[src/rtl/hsid_stream_ctrl.sv]
// Sequencer for one hsid_main classification job: fetches the captured pixel and library
// words over an OBI-style read port, buffers them in a small FIFO and streams them out.
module hsid_stream_ctrl #(
  parameter int unsigned WORD_WIDTH       = 32,
  parameter int unsigned ADDR_WIDTH       = 32,
  parameter int unsigned HSI_BANDS        = 128,
  parameter int unsigned HSI_LIBRARY_SIZE = 256,
  parameter int unsigned FIFO_DEPTH       = 4
) (
  input  logic                                clk,
  input  logic                                rst,
  input  logic                                cfg_start,
  input  logic                                cfg_clear,
  input  logic [ADDR_WIDTH-1:0]               cfg_base_addr,
  input  logic [$clog2(HSI_BANDS)-1:0]        cfg_bands,
  input  logic [$clog2(HSI_LIBRARY_SIZE)-1:0] cfg_lib_size,
  output logic                                busy,
  output logic                                irq,
  output logic                                err,
  output logic [$clog2(HSI_LIBRARY_SIZE)-1:0] res_min_ref,
  output logic [$clog2(HSI_LIBRARY_SIZE)-1:0] res_max_ref,
  output logic [WORD_WIDTH-1:0]               res_min_value,
  output logic [WORD_WIDTH-1:0]               res_max_value,
  output logic                                mem_req,
  output logic [ADDR_WIDTH-1:0]               mem_addr,
  input  logic                                mem_gnt,
  input  logic                                mem_rvalid,
  input  logic [WORD_WIDTH-1:0]               mem_rdata,
  output logic                                hm_start,
  output logic                                hm_clear,
  output logic [$clog2(HSI_BANDS)-1:0]        hm_bands,
  output logic [$clog2(HSI_LIBRARY_SIZE)-1:0] hm_lib_size,
  output logic                                hm_vctr_valid,
  output logic [WORD_WIDTH-1:0]               hm_vctr,
  input  logic                                hm_ready,
  input  logic                                hm_done,
  input  logic [$clog2(HSI_LIBRARY_SIZE)-1:0] hm_mse_min_ref,
  input  logic [$clog2(HSI_LIBRARY_SIZE)-1:0] hm_mse_max_ref,
  input  logic [WORD_WIDTH-1:0]               hm_mse_min_value,
  input  logic [WORD_WIDTH-1:0]               hm_mse_max_value
);

  localparam int unsigned BW = $clog2(HSI_BANDS);
  localparam int unsigned LW = $clog2(HSI_LIBRARY_SIZE);
  localparam int unsigned CW = $clog2(HSI_BANDS / 2 * (HSI_LIBRARY_SIZE + 1)) + 1;
  localparam int unsigned PW = $clog2(FIFO_DEPTH);
  localparam int unsigned FW = PW + 1;
  localparam int unsigned SW = FW + 1;

  typedef enum logic [1:0] {S_IDLE, S_START, S_STREAM, S_WAIT_DONE} state_t;

  state_t                r_state, w_next;
  logic [ADDR_WIDTH-1:0] r_base;
  logic [BW-1:0]         r_bands;
  logic [LW-1:0]         r_lib;
  logic [CW-1:0]         r_nwords, r_req_cnt, r_pop_cnt;
  logic [FW-1:0]         r_infl, r_fcnt;
  logic [PW-1:0]         r_wr_ptr, r_rd_ptr;
  logic [WORD_WIDTH-1:0] r_mem [FIFO_DEPTH];
  logic                  r_pend, r_err, r_irq, r_hm_start, r_hm_clear;
  logic [LW-1:0]         r_min_ref, r_max_ref;
  logic [WORD_WIDTH-1:0] r_min_val, r_max_val;

  logic                  w_accept, w_clear, w_cfg_bad, w_latch;
  logic                  w_mem_req, w_fire, w_push, w_pop, w_credit_ok, w_finish;
  logic [ADDR_WIDTH-1:0] w_sel_base, w_addr_sum;
  logic [BW-1:0]         w_sel_bands;
  logic [LW-1:0]         w_sel_lib;
  logic [CW-1:0]         w_nwords;

  // A fresh cfg_start wins; otherwise a start deferred behind a clear uses the latched config
  assign w_sel_base  = cfg_start ? cfg_base_addr : r_base;
  assign w_sel_bands = cfg_start ? cfg_bands     : r_bands;
  assign w_sel_lib   = cfg_start ? cfg_lib_size  : r_lib;
  assign w_cfg_bad   = (w_sel_bands == '0) || w_sel_bands[0] || (w_sel_lib == '0);
  assign w_nwords    = CW'(w_sel_bands >> 1) * (CW'(w_sel_lib) + CW'(1));
  assign w_latch     = w_accept || (w_clear && cfg_start);

  assign w_credit_ok = (SW'(r_infl) + SW'(r_fcnt)) < SW'(FIFO_DEPTH);
  assign w_mem_req   = (r_state == S_STREAM) && (r_req_cnt < r_nwords) && w_credit_ok;
  assign w_fire      = w_mem_req && mem_gnt;
  assign w_push      = mem_rvalid && (r_infl != '0);
  assign w_pop       = (r_state == S_STREAM) && (r_fcnt != '0) && hm_ready;
  assign w_finish    = (r_state == S_WAIT_DONE) && hm_done;
  assign w_addr_sum  = r_base + ADDR_WIDTH'({r_req_cnt, 2'b00});

  // Next-state logic
  always_comb begin
    w_next   = r_state;
    w_accept = 1'b0;
    w_clear  = 1'b0;
    case (r_state)
      S_IDLE: begin
        if (cfg_clear) begin
          w_clear = 1'b1;
        end else if (cfg_start || r_pend) begin
          w_accept = 1'b1;
          if (!w_cfg_bad) w_next = S_START;
        end
      end
      S_START:     if (!r_hm_start && hm_ready) w_next = S_STREAM;
      S_STREAM:    if (r_pop_cnt == r_nwords) w_next = S_WAIT_DONE;
      S_WAIT_DONE: if (hm_done) w_next = S_IDLE;
      default:     w_next = S_IDLE;
    endcase
  end

  always_ff @(posedge clk or posedge rst) begin
    if (rst) r_state <= S_IDLE;
    else     r_state <= w_next;
  end

  // Control, config and result registers
  always_ff @(posedge clk or posedge rst) begin
    if (rst) begin
      r_base     <= '0;
      r_bands    <= '0;
      r_lib      <= '0;
      r_pend     <= 1'b0;
      r_err      <= 1'b0;
      r_irq      <= 1'b0;
      r_hm_start <= 1'b0;
      r_hm_clear <= 1'b0;
      r_min_ref  <= '0;
      r_max_ref  <= '0;
      r_min_val  <= '0;
      r_max_val  <= '0;
    end else begin
      r_hm_start <= w_accept && !w_cfg_bad;
      r_hm_clear <= w_clear;
      r_pend     <= (r_state == S_IDLE) && cfg_clear && (cfg_start || r_pend);
      r_irq      <= (w_accept && w_cfg_bad) || w_finish;
      if (w_accept) r_err <= w_cfg_bad;
      if (w_latch) begin
        r_base  <= w_sel_base;
        r_bands <= w_sel_bands;
        r_lib   <= w_sel_lib;
      end
      if (w_finish) begin
        r_min_ref <= hm_mse_min_ref;
        r_max_ref <= hm_mse_max_ref;
        r_min_val <= hm_mse_min_value;
        r_max_val <= hm_mse_max_value;
      end
    end
  end

  // Word counters, read credits and the read-data FIFO
  always_ff @(posedge clk or posedge rst) begin
    if (rst) begin
      r_nwords  <= '0;
      r_req_cnt <= '0;
      r_pop_cnt <= '0;
      r_infl    <= '0;
      r_fcnt    <= '0;
      r_wr_ptr  <= '0;
      r_rd_ptr  <= '0;
      for (int i = 0; i < int'(FIFO_DEPTH); i++) r_mem[i] <= '0;
    end else begin
      if (w_accept) begin
        r_nwords  <= w_nwords;
        r_req_cnt <= '0;
        r_pop_cnt <= '0;
      end else begin
        if (w_fire) r_req_cnt <= r_req_cnt + CW'(1);
        if (w_pop)  r_pop_cnt <= r_pop_cnt + CW'(1);
      end
      r_infl <= r_infl + FW'(w_fire) - FW'(w_push);
      r_fcnt <= r_fcnt + FW'(w_push) - FW'(w_pop);
      if (w_push) begin
        r_mem[r_wr_ptr] <= mem_rdata;
        r_wr_ptr        <= r_wr_ptr + PW'(1);
      end
      if (w_pop) r_rd_ptr <= r_rd_ptr + PW'(1);
    end
  end

  assign busy          = (r_state != S_IDLE);
  assign irq           = r_irq;
  assign err           = r_err;
  assign res_min_ref   = r_min_ref;
  assign res_max_ref   = r_max_ref;
  assign res_min_value = r_min_val;
  assign res_max_value = r_max_val;
  assign mem_req       = w_mem_req;
  assign mem_addr      = {w_addr_sum[ADDR_WIDTH-1:2], 2'b00};
  assign hm_start      = r_hm_start;
  assign hm_clear      = r_hm_clear;
  assign hm_bands      = r_bands;
  assign hm_lib_size   = r_lib;
  assign hm_vctr_valid = w_pop;
  assign hm_vctr       = r_mem[r_rd_ptr];

endmodule

[config.mk]
export PLATFORM = asap7
export DESIGN_NAME = hsid_stream_ctrl
export DESIGN_NICKNAME = d
export VERILOG_FILES = /design/src/rtl/hsid_stream_ctrl.sv
export SDC_FILE = /design/constraint.sdc
export NUM_CORES = 1
export LEC_CHECK = 0
export ABC_AREA = 0
export BUFFER_PORTS_ARGS = -buffer_cell BUFx2_ASAP7_75t_R
export CAP_MARGIN = 30
export CORE_ASPECT_RATIO = 1.25
export CORE_MARGIN = 1.2
export CORE_UTILIZATION = 40
export CORNER = WC
export DETAILED_ROUTE_END_ITERATION = 10
export PLACE_DENSITY = 0.62
export SLEW_MARGIN = 20
export SYNTH_ARGS = -nofsm -noshare
export SYNTH_HDL_FRONTEND = slang
export SYNTH_SLANG_ARGS = --single-unit
[constraint.sdc]
# times in ps, capacitances in fF
create_clock -name clk -period 1850 [get_ports clk]
set_clock_uncertainty 15 [all_clocks]
set_input_delay 92.5 -clock clk [delete_from_list [all_inputs] [get_ports clk]]
set_output_delay 92.5 -clock clk [all_outputs]
set_load 10 [all_outputs]
==> metrics.md, run 1 <==
| Metric | Value |
|---|---|
| Status | completed |
| Most common cell after layout, fill and taps aside | BUFx2 |
| Worst setup EP type | flip-flop |
| Clock net sink count | roughly 320 |
| Drt wl/cell | 2.07 um |
| Worst R2R Setup Slack | around 670 ps |
| Nets | around 3.0k |
| Syn Area/Cell | 0.140 um2 |
| Detailed-route wire length | 6.24 mm |
| Critical path class | reg -> reg |
| I/O pin total | 333 |
| PortBufs | 328 |
| Peak Freq | 848 MHz |
| Max capacitance violation total | 0 |
| Primary FF master, synth | DFFASRHQNx1 |
| Overflow after GRT | 0 |
| Total number of vias | 20.4k |
| Top layer in use | M5 |
| Global placement routability congestion | 0.559 |
| Clock slew at reported path FFs | 23 ps |
| Synth Instances | 1960 |
| Die area | 818 um2 |
| Total GRT Usage | 8.84% |
| Die Y | between 30 and 40 um |
| Reg-to-reg critical path endpoint | r_nwords[12] |
| Diode count | 0 |
| DR iter-0 viols | 455 |
| Cell Rows | 107 |
| Total setup buffers inserted after CTS | 0 |
| VDD IR max | approximately 1.1 mV |
| Area grow syn2layout | 24.1% |
| Placed insts | between 2k and 3k |
| Most frequent cells in the layout | BUFx2, DFFASRHQNx1, TIEHIx1, NAND2x1, OA21x2 |
| Wl on M2 | between 2 and 2.5 mm |
| Crit path arrival time | 1285 ps |
| Vias in the first global route | 18.6k |
| Sequential Power Share | 26.4% |
| Path depth of the worst reg2reg path | 20 |
| DIE WIDTH | about 26 um |
| CTS H-tree depth | 1 |
| Int Power | between 600 and 700 uW |
| # setup viols final | 0 |
| Static Leak | roughly 3200 nW |
| Initial core utilization | 40.7% |
| CTS tree | built |
| Post-route cell area | 340 um2 |
| Post-detailed-route via-to-cell ratio | 6.77 |
| # DRC | 0 |
| Sw Share | 46.0% |
| Part of the power in the clock network | 9.8% |
| Tmin final | 1179 ps |
| Comb pwr share | a little under two thirds |
| Hold worst-path end | res_min_ref[1] |
| Sequential area share after synthesis | 43.7% |
| Num CTS Buffers | 20 |
| Crit-path max FO | 6 |
| DR WL M4 | 548 um |
| M3 routed WL | a little over 3 mm |
| Critical Path Source Type | flip-flop |
| Hold crit path type | in -> reg |
| Syn Std Cell Area | 274 um2 |
| Remaining antenna violation count | 0 |
| Fill cell count | 3390 |
| Final Non-Filler Cells | 3014 |
| Global-route wire length before repair | 9.70 mm |
| Clk buf depth | 3 |
| P_sw | 570 uW |
| Power per cell area | ~3600 nW/um2 |
| Post-CTS Resized | 0 |
| Synthesized flop and latch total | roughly 320 |
| CTS root buffer | BUFx8 |
| Share of layout cells above drive strength 1 | 44.1% |
| Slew Viols, Final | 0 |
| DRT Pass-1 Iters | 4 |
| Synth cell types | 44 |
| CORE AREA | between 600 and 700 um2 |
| RSZ-0062 raised after global routing | false |
| Slew @ Worst Pin | 258 ps |
| Relative slew slack | 19.3% |
| WHS Path Cells | 3 |
| Placed Instance Area | 311 um2 |
| Synthesis Warnings | 1 |
| Asr flop ratio synth | 100% |
| Largest net degree at the start of global routing | 93 |
| Final period util | 63.7% |
| Worst skew pair latency | 134 ps |
| Final Hold Viols | 0 |
| Final HPWL DP | 4.36 mm |
| HP Start | hm_mse_min_ref[1] |
| Req. time, crit path | roughly 2000 ps |
| Total Neg Setup Slack | 0 ps |
| RR Startpoint | hm_lib_size[0] |
==> repair_timing <==
action | 4_1_cts | 5_1_grt
setup endpoints to repair | 0 | 0
hold endpoints to repair | 263 | 42
hold buffers | 212 | 41
==> layout make-up <==
cell class,instances,area (um2),share of cell area (%)
repair buffers,610,46.5,13.7
clock inverters,9,1.76,0.518
inverters,235,10.3,3.03
flip-flops and latches,316,120,35.2
tie cells,318,13.9,4.09
multi-input cells,1286,135,39.7
well taps,214,6.24,1.83
clock buffers,26,6.78,1.99
==> sequential cells by signal (all words and copies together) (netlist names), 2 cells and up <==
signal	count
r_rd_ptr	2
res_min_value	32
r_wr_ptr	2
r_state	2
r_fcnt	3
r_pop_cnt	16
r_base	30
r_nwords	14
hm_bands	7
res_max_value	32
r_req_cnt	16
r_infl	3
res_min_ref	8
hm_lib_size	8
r_mem	128
res_max_ref	8
==> critical path, stage by stage, from the launching register on <==
cell and delay (ps):
DFFASRHQNx1 93, OR2x2 50, AOI22x1 55, AND2x2 54, XNOR2x2 75, AND2x2 44, XNOR2x2 47, XNOR2x2 55
FAx1 55, INVx1 30, FAx1 117, INVx1 39, FAx1 49, MAJx2 57, MAJx2 48, MAJx2 46
MAJx2 47, MAJx2 44, OA33x2 63, OR3x1 48, AO31x2 31
==> Yosys cell counts (3+ instances only) <==
library cell	count	area share, %
DFFASRHQNx1	316	44
NAND2x1	304	9.7
OA21x2	285	11
INVx1	235	3.7
AO21x1	125	4.0
BUFx2	117	3.1
XNOR2x2	59	3.5
AND2x2	56	1.8
OR2x2	52	1.7
NOR2x1	49	1.6
AND3x1	48	1.5
OA211x2	47	2.0
XOR2x2	42	2.5
OR3x1	36	1.1
MAJx2	30	1.4
FAx1	24	1.8
OAI21x1	22	0.94
OR4x1	21	0.78
AND4x1	12	0.45
AOI21x1	11	0.47
AO22x1	10	0.48
AO221x1	7	0.37
AOI22x1	5	0.27
OR5x1	5	0.21
AO32x1	4	0.17
NAND2x2	4	0.21
AO31x2	3	0.26
AOI211x1	3	0.19
NOR3x1	3	0.18
OA22x2	3	0.16
OA31x2	3	0.24
OAI22x1	3	0.16
==> cell families (layout without fill, tap and decap cells) <==
kind of cell	Yosys count	in the layout	share of synthesized area, %
buffers and inverters	356	880	7.07
adder cells (fa/ha/maj)	54	54	3.22
flip-flops	316	316	43.7
XOR/XNOR	101	101	5.91
AO/OA/AOI/OAI	534	534	20.5
other	2	318	0.0319
AND/OR/NAND/NOR	597	597	19.6
==> metal layers <==
layer / track usage, % / up-vias
M3: 18.5 / 1093
M2: 20.9 / 11478
M1: - / 7667
M6: 0 / 0
M7: 0 / -
M5: 1.73 / 0
M4: 1.97 / 168
==> worst max-delay path by stage <==
stage,endpoint,cells after the start,start,slack (ps)
final,r_nwords[12],20,hm_lib_size[0],671
after floorplan,err,1,rst,200
after detailed placement,r_nwords[12],19,cfg_start,543
after global routing,r_nwords[12],19,cfg_start,629
after CTS,r_nwords[12],20,hm_lib_size[0],674
after global placement,r_nwords[12],21,cfg_start,555
==> power by group through the flow <==
| stage | sequential, mW | clock, mW | combinational, mW |
|---|---|---|---|
| final | 0.328 | 0.122 | 0.789 |
| after floorplan | 0.322 | 0 | 0.681 |
| after CTS | 0.328 | 0.125 | 0.790 |
| after global routing | 0.333 | 0.130 | 0.822 |
| after detailed placement | 0.331 | 0 | 0.781 |
| after global placement | 0.330 | 0 | 0.775 |
==> through the flow <==
step	util (%)	worst slack, ps	hold WS, ps	power (mW)
global route	50.5	629	-0.681	1.28
detailed placement	46.2	543	70.5	1.11
floorplan	-	200	66.3	1.00
CTS	49.8	674	0.0683	1.24
finish	50.5	671	8.03	1.24
global placement	46.1	555	70.9	1.10
No activity file was read; power rests on OpenSTA's default activity.
==> run 2, diff against run 1 <==
--- a/config.mk
+++ b/config.mk
@@ -13,7 +13,7 @@
 export CORE_UTILIZATION = 40
 export CORNER = WC
 export DETAILED_ROUTE_END_ITERATION = 10
-export PLACE_DENSITY = 0.62
+export PLACE_DENSITY = 0.64
 export SLEW_MARGIN = 20
 export SYNTH_ARGS = -nofsm -noshare
 export SYNTH_HDL_FRONTEND = slang
==> constraint.sdc (replaced) <==
# times in ps, capacitances in fF
create_clock -name clk -period 1080 [get_ports clk]
set_clock_uncertainty 15 [all_clocks]
set_input_delay 54 -clock clk [delete_from_list [all_inputs] [get_ports clk]]
set_output_delay 54 -clock clk [all_outputs]
set_load 10 [all_outputs]
==> metrics.md, run 2 (same netlist as run 1, synthesis figures left out) <==
| Metric | Value |
|---|---|
| Reg-to-reg critical path endpoint | r_nwords[12] |
| Clock net sink count | 316 |
| Largest Register | r_mem |
| Remaining antenna violation count | 0 |
| # setup viols final | 0 |
| Tmin final | ~1100 ps |
| Final Non-Filler Cells | 3315 |
| CP most frequent cell | MAJx2 |
| Crit-path max FO | 4 |
| Global-route wire length before repair | between 10 and 15 mm |
| Critical Path Source | hm_lib_size[0] |
| DR WL M4 | approximately 620 um |
| Critical Path Source Type | flip-flop |
| Global placement routability congestion | about 0.56 |
| Share of layout cells above drive strength 1 | 49.8% |
| Status | completed |
| Power per cell area | 6200 nW/um2 |
| DR iter-0 viols | just under 300 |
| Int Power | 1.23 mW |
| WHS Path Cells | 5 |
| Peak Freq | 935 MHz |
| Worst skew pair latency | 132 ps |
| Placed insts | approximately 2.8k |
| Placed Instance Area | between 300 and 400 um2 |
| Die area | 818 um2 |
| Part of the power in the clock network | 9.3% |
| Critical path class | reg -> reg |
| # DRC | 0 |
| Pre-CTS setup slack | -25.8 ps |
| Post-detailed-route via-to-cell ratio | 6.51 |
| Worst setup EP type | flip-flop |
| Comb pwr share | 65.8% |
| Total number of vias | 21.6k |
| Num CTS Buffers | 20 |
| Slew @ Worst Pin | 246 ps |
| Overflow after GRT | 0 |
| Max reg flops | ~130 |
| Util after Layout | 53.7% |
| Req. time, crit path | 1187 ps |
| Initial core utilization | between 40 and 50% |
| Detailed-route wire length | 6.51 mm |
| Fill cell count | 3344 |
| CTS H-tree depth | 1 |
| Critical path endpoint | r_nwords[12] |
| Cell Rows | 107 |
| I/O pin total | 333 |
| Path depth of the worst reg2reg path | 18 |
| CP max stage delay | 100 ps |
| Vias in the first global route | 20.6k |
| Hold crit path type | in -> reg |
| RR Startpoint | hm_lib_size[0] |
| Die Y | 31.7 um |
| Clock slew at reported path FFs | 24 ps |
| Relative slew slack | 23.0% |
| Static Leak | 3530 nW |
| RSZ-0062 raised after global routing | true |
| Diode count | 0 |
| Most frequent cells in the layout | BUFx2, DFFASRHQNx1, TIEHIx1, NAND2x1, OA21x2 |
| Slowest CP cell | FAx1 |
| Setup ws final | 10.9 ps |
| Largest net degree at the start of global routing | 94 |
| CORE AREA | 674 um2 |
| Most common cell after layout, fill and taps aside | BUFx2 |
| Final HPWL DP | 4.43 mm |
| VDD IR max | roughly 2.3 mV |
| Total GRT Usage | 9.39% |
| Wl on M2 | 2.37 mm |
| Final Hold Viols | 0 |
| CTS root buffer | BUFx8 |
| Slew Viols, Final | 0 |
| Sw Share | 44.9% |
| M3 routed WL | 3.32 mm |
| Total Neg Setup Slack | 0 ps |
| Cell Chain, Critical Path | OR2x2, BUFx6f, AO22x2, OR4x1, AND2x2, NAND2x2, FAx1, FAx1, INVx1, FAx1, MAJx2, MAJx2, MAJx2, MAJx2, MAJx2, OA33x2, OR3x1, AO31x2 |
| Worst R2R Setup Slack | between 10 and 15 ps |
| Area grow syn2layout | 32.1% |
| CTS tree | built |
| DRT Pass-1 Iters | 4 |
| Total power | 2.24 mW |
| Max capacitance violation total | 0 |
| Hold Slack | 10.2 ps |
| Post-route cell area | 362 um2 |
| DIE WIDTH | about 26 um |
| P_sw | 1.01 mW |
| Sequential Power Share | 25.0% |
| Clk buf depth | 3 |
| Final period util | 99.0% |
| Nets | 3280 |
| PortBufs | 328 |
| Drt wl/cell | 1.96 um |
| Crit path arrival time | 1176 ps |
==> run 2: cell count changes in the layout (fill, tap and decap cells not counted), sizes merged <==
| cell | before | now |
|---|---|---|
| CKINVDC | 4 | 2 |
| BUF | 636 | 939 |
==> run 2: power by group through the flow <==
stage	clock network [mW]	logic [mW]	registers, mW
finish	0.208	1.48	0.560
global route	0.220	1.54	0.569
CTS	0.212	1.46	0.560
detailed placement	0	1.36	0.565
global placement	0	1.36	0.563
floorplan	0	1.17	0.547
==> run 2: final cells by class <==
| cell class | count | area [um2] | share of cell area, % |
|---|---|---|---|
| sequential | 316 | 120 | 33.1 |
| multi-input combinational | 1286 | 135 | 37.4 |
| inverter | 235 | 10.4 | 2.87 |
| clock buffer | 27 | 6.93 | 1.91 |
| tie | 318 | 13.9 | 3.84 |
| tap | 214 | 6.24 | 1.72 |
| timing repair buffer | 912 | 68.4 | 18.9 |
| clock inverter | 7 | 1.20 | 0.330 |
==> run 2: worst min path at each step <==
stage | start | slack, ps | endpoint
CTS | mem_rdata[3] | 0.4 | r_mem[99]
floorplan | mem_rdata[0] | 54 | r_mem[0]
global placement | err | 70 | err
finish | cfg_bands[0] | 10 | hm_bands[0]
global route | cfg_bands[0] | 4 | hm_bands[0]
detailed placement | err | 72 | err
==> run 2: worst max-delay path, delay by kind of cell, from the launching register on <==
family                     cells  cell delay [ps]
AOI/OAI and AO/OA              3              139
DFF                            1               93
buffers and inverters          2               57
adders and majority gates      8              513
and+or+nand+nor                5              240
==> run 2: metal layers <==
layer	up-vias	track usage, %	part of all wire, %
M7	-	0	0
M6	0	0	0
M5	0	1.74	3.1
M4	176	2.22	9.6
M3	1153	20.5	51
M2	11987	21.0	36
M1	8270	-	-
==> run 2: repair_timing <==
item | in CTS | in global routing
setup endpoints to repair | 1 | 4
endpoints found under the hold margin | 318 | 8
cloned | 0 | 0
setup buffers | 3 | 16
hold buffers | 470 | 2
pin swaps | 2 | 35
gates resized for setup | 0 | 15
==> run 3, diff against run 2 <==
--- a/config.mk
+++ b/config.mk
@@ -6,7 +6,7 @@
 export NUM_CORES = 1
 export LEC_CHECK = 0
 export ABC_AREA = 0
-export BUFFER_PORTS_ARGS = -buffer_cell BUFx2_ASAP7_75t_R
+export BUFFER_PORTS_ARGS = -buffer_cell BUFx4_ASAP7_75t_R
 export CAP_MARGIN = 30
 export CORE_ASPECT_RATIO = 1.25
 export CORE_MARGIN = 1.2
==> metrics.md, run 3 (same netlist as run 1, synthesis figures left out) <==
| Metric | Value |
|---|---|
| CTS tree | built |
| Crit-path max FO | 4 |
| Detailed-route wire length | 6.46 mm |
| Status | completed |
| Largest Register | r_mem |
| # DRC | 0 |
| Drt wl/cell | 2.02 um |
| Cell Rows | 107 |
| Post-detailed-route via-to-cell ratio | 6.55 |
| CP most frequent cell | MAJx2 |
| Global placement routability congestion | about 0.57 |
| Clk buf depth | 3 |
| Crit path arrival time | 1177 ps |
| CP max stage delay | 99 ps |
| Critical Path Source Type | flip-flop |
| I/O pin total | 333 |
| VDD IR max | 2.51 mV |
| Most frequent cells in the layout | BUFx2, BUFx4, DFFASRHQNx1, TIEHIx1, NAND2x1 |
| Nets | 3157 |
| Clock net sink count | 316 |
| Hold crit path type | in -> reg |
| Max reg flops | 128 |
| Diode count | 0 |
| Share of layout cells above drive strength 1 | a little under half |
| # setup viols final | 0 |
| Num CTS Buffers | 20 |
| Final period util | 99.0% |
| Total number of vias | 20.9k |
| Cell Chain, Critical Path | OR2x2, BUFx6f, AO22x2, OR4x1, AND2x2, NAND2x2, FAx1, FAx1, INVx1, FAx1, BUFx3, MAJx2, MAJx2, MAJx2, MAJx2, MAJx2, OA33x2, OR3x1, AO31x2 |
| Clock slew at reported path FFs | ~24 ps |
| Final HPWL DP | 4.45 mm |
| Power per cell area | 6240 nW/um2 |
| Die Y | roughly 32 um |
| Total Neg Setup Slack | 0 ps |
| Initial core utilization | 40.7% |
| Slew Viols, Final | 0 |
| RSZ-0062 raised after global routing | true |
| DIE WIDTH | 25.8 um |
| Critical path class | reg -> reg |
| Die area | a little over 800 um2 |
| Slew @ Worst Pin | 242 ps |
| Worst skew pair latency | approximately 130 ps |
| Total GRT Usage | a little under a tenth |
| Area grow syn2layout | 32.6% |
| Relative slew slack | about a quarter |
| DRT Pass-1 Iters | 4 |
| Buf+Inv Stages, Crit Path | 3 |
| Vias in the first global route | 19.9k |
| Remaining antenna violation count | 0 |
| Largest net degree at the start of global routing | 98 |
| Most common cell after layout, fill and taps aside | BUFx2 |
| Top layer in use | M5 |
| Global-route wire length before repair | 10.2 mm |
| Static Leak | 3660 nW |
| Final Hold Viols | 0 |
| Worst setup EP type | flip-flop |
| Overflow after GRT | 0 |
| DR iter-0 viols | 421 |
| Wl on M2 | 2.40 mm |
| CORE AREA | 674 um2 |
| PortBufs | roughly 330 |
| CTS H-tree depth | 1 |
| CTS root buffer | BUFx8 |
| Util after Layout | 54.0% |
| M3 routed WL | roughly 3.3 mm |
| Peak Freq | 935 MHz |
| Crit path max-delay family | adder cells |
| Max capacitance violation total | 0 |
| Tmin final | 1070 ps |
| Req. time, crit path | 1187 ps |
| Slowest CP cell | FAx1 |
| DR WL M4 | 598 um |
==> run 3: changes by cell type in the layout (fill, tap and decap cells not counted), sizes merged <==
cell,delta
INV,+1
BUF,-125
CKINVDC,+1
==> run 3: final cells by class <==
cell class | instances | area (um2)
Fill cell | 3385 | 310
Multi-Input combinational cell | 1286 | 135
Sequential cell | 316 | 120
Timing Repair Buffer | 789 | 69.9
Tie cell | 318 | 13.9
Inverter | 235 | 10.4
Clock buffer | 25 | 6.81
Tap cell | 214 | 6.24
Clock inverter | 9 | 1.59
==> run 3: where the power goes <==
| group | total, mW | switching (mW) | internal [mW] |
|---|---|---|---|
| registers | 0.561 | 0.106 | 0.454 |
| logic | 1.50 | 0.791 | 0.705 |
| clock network | 0.210 | 0.101 | 0.109 |
==> run 3: final timing paths <==
check | start | to | slack (ps) | cells past startpoint
min | hm_mse_min_value[17] | res_min_value[17] | 8 | 4
max reg2reg | hm_lib_size[0] | r_nwords[12] | 10 | 19
min in group asynchronous | rst | res_min_ref[1] | 9 | 5
max | hm_lib_size[0] | r_nwords[12] | 10 | 19
min reg2reg | err | err | 68 | 1
max in group asynchronous | rst | r_mem[103] | 750 | 8
==> run 3: per-layer routing <==
layer | up-vias | track usage (%)
M7 | - | 0
M6 | 0 | 0
M5 | 0 | 1.66
M4 | 174 | 2.13
M3 | 1107 | 19.9
M2 | 11594 | 21.3
M1 | 8023 | -
==> run 3: stage by stage <==
step	area (um2)	std cells	setup WS (ps)	hold slack (ps)	power, mW
5_1_grt	364	3192	-27.9	0.0286	2.35
4_1_cts	359	3161	4.27	0.175	2.26
6_report	364	3192	10.3	8.31	2.27
3_3_place_gp	326	2780	-24.2	70.9	1.98
2_1_floorplan	288	2276	-19.3	53.8	1.71
3_5_place_dp	326	2780	-28.7	70.4	1.99
==> run 3: worst register-to-register path: cells and delay by family, from the launching register on <==
family	cells	stage delay, ps
buffers and inverters	3	95
flip-flops	1	93
AO/OA/AOI/OAI	3	139
adder cells (fa/ha/maj)	8	473
AND/OR/NAND/NOR	5	246
==> run 3: what timing repair did <==
action	CTS	global route
resized for setup	0	12
pin swaps	4	28
setup buffers	6	10
hold buffers	341	13
hold endpoints to repair	340	30
setup endpoints to repair	1	4
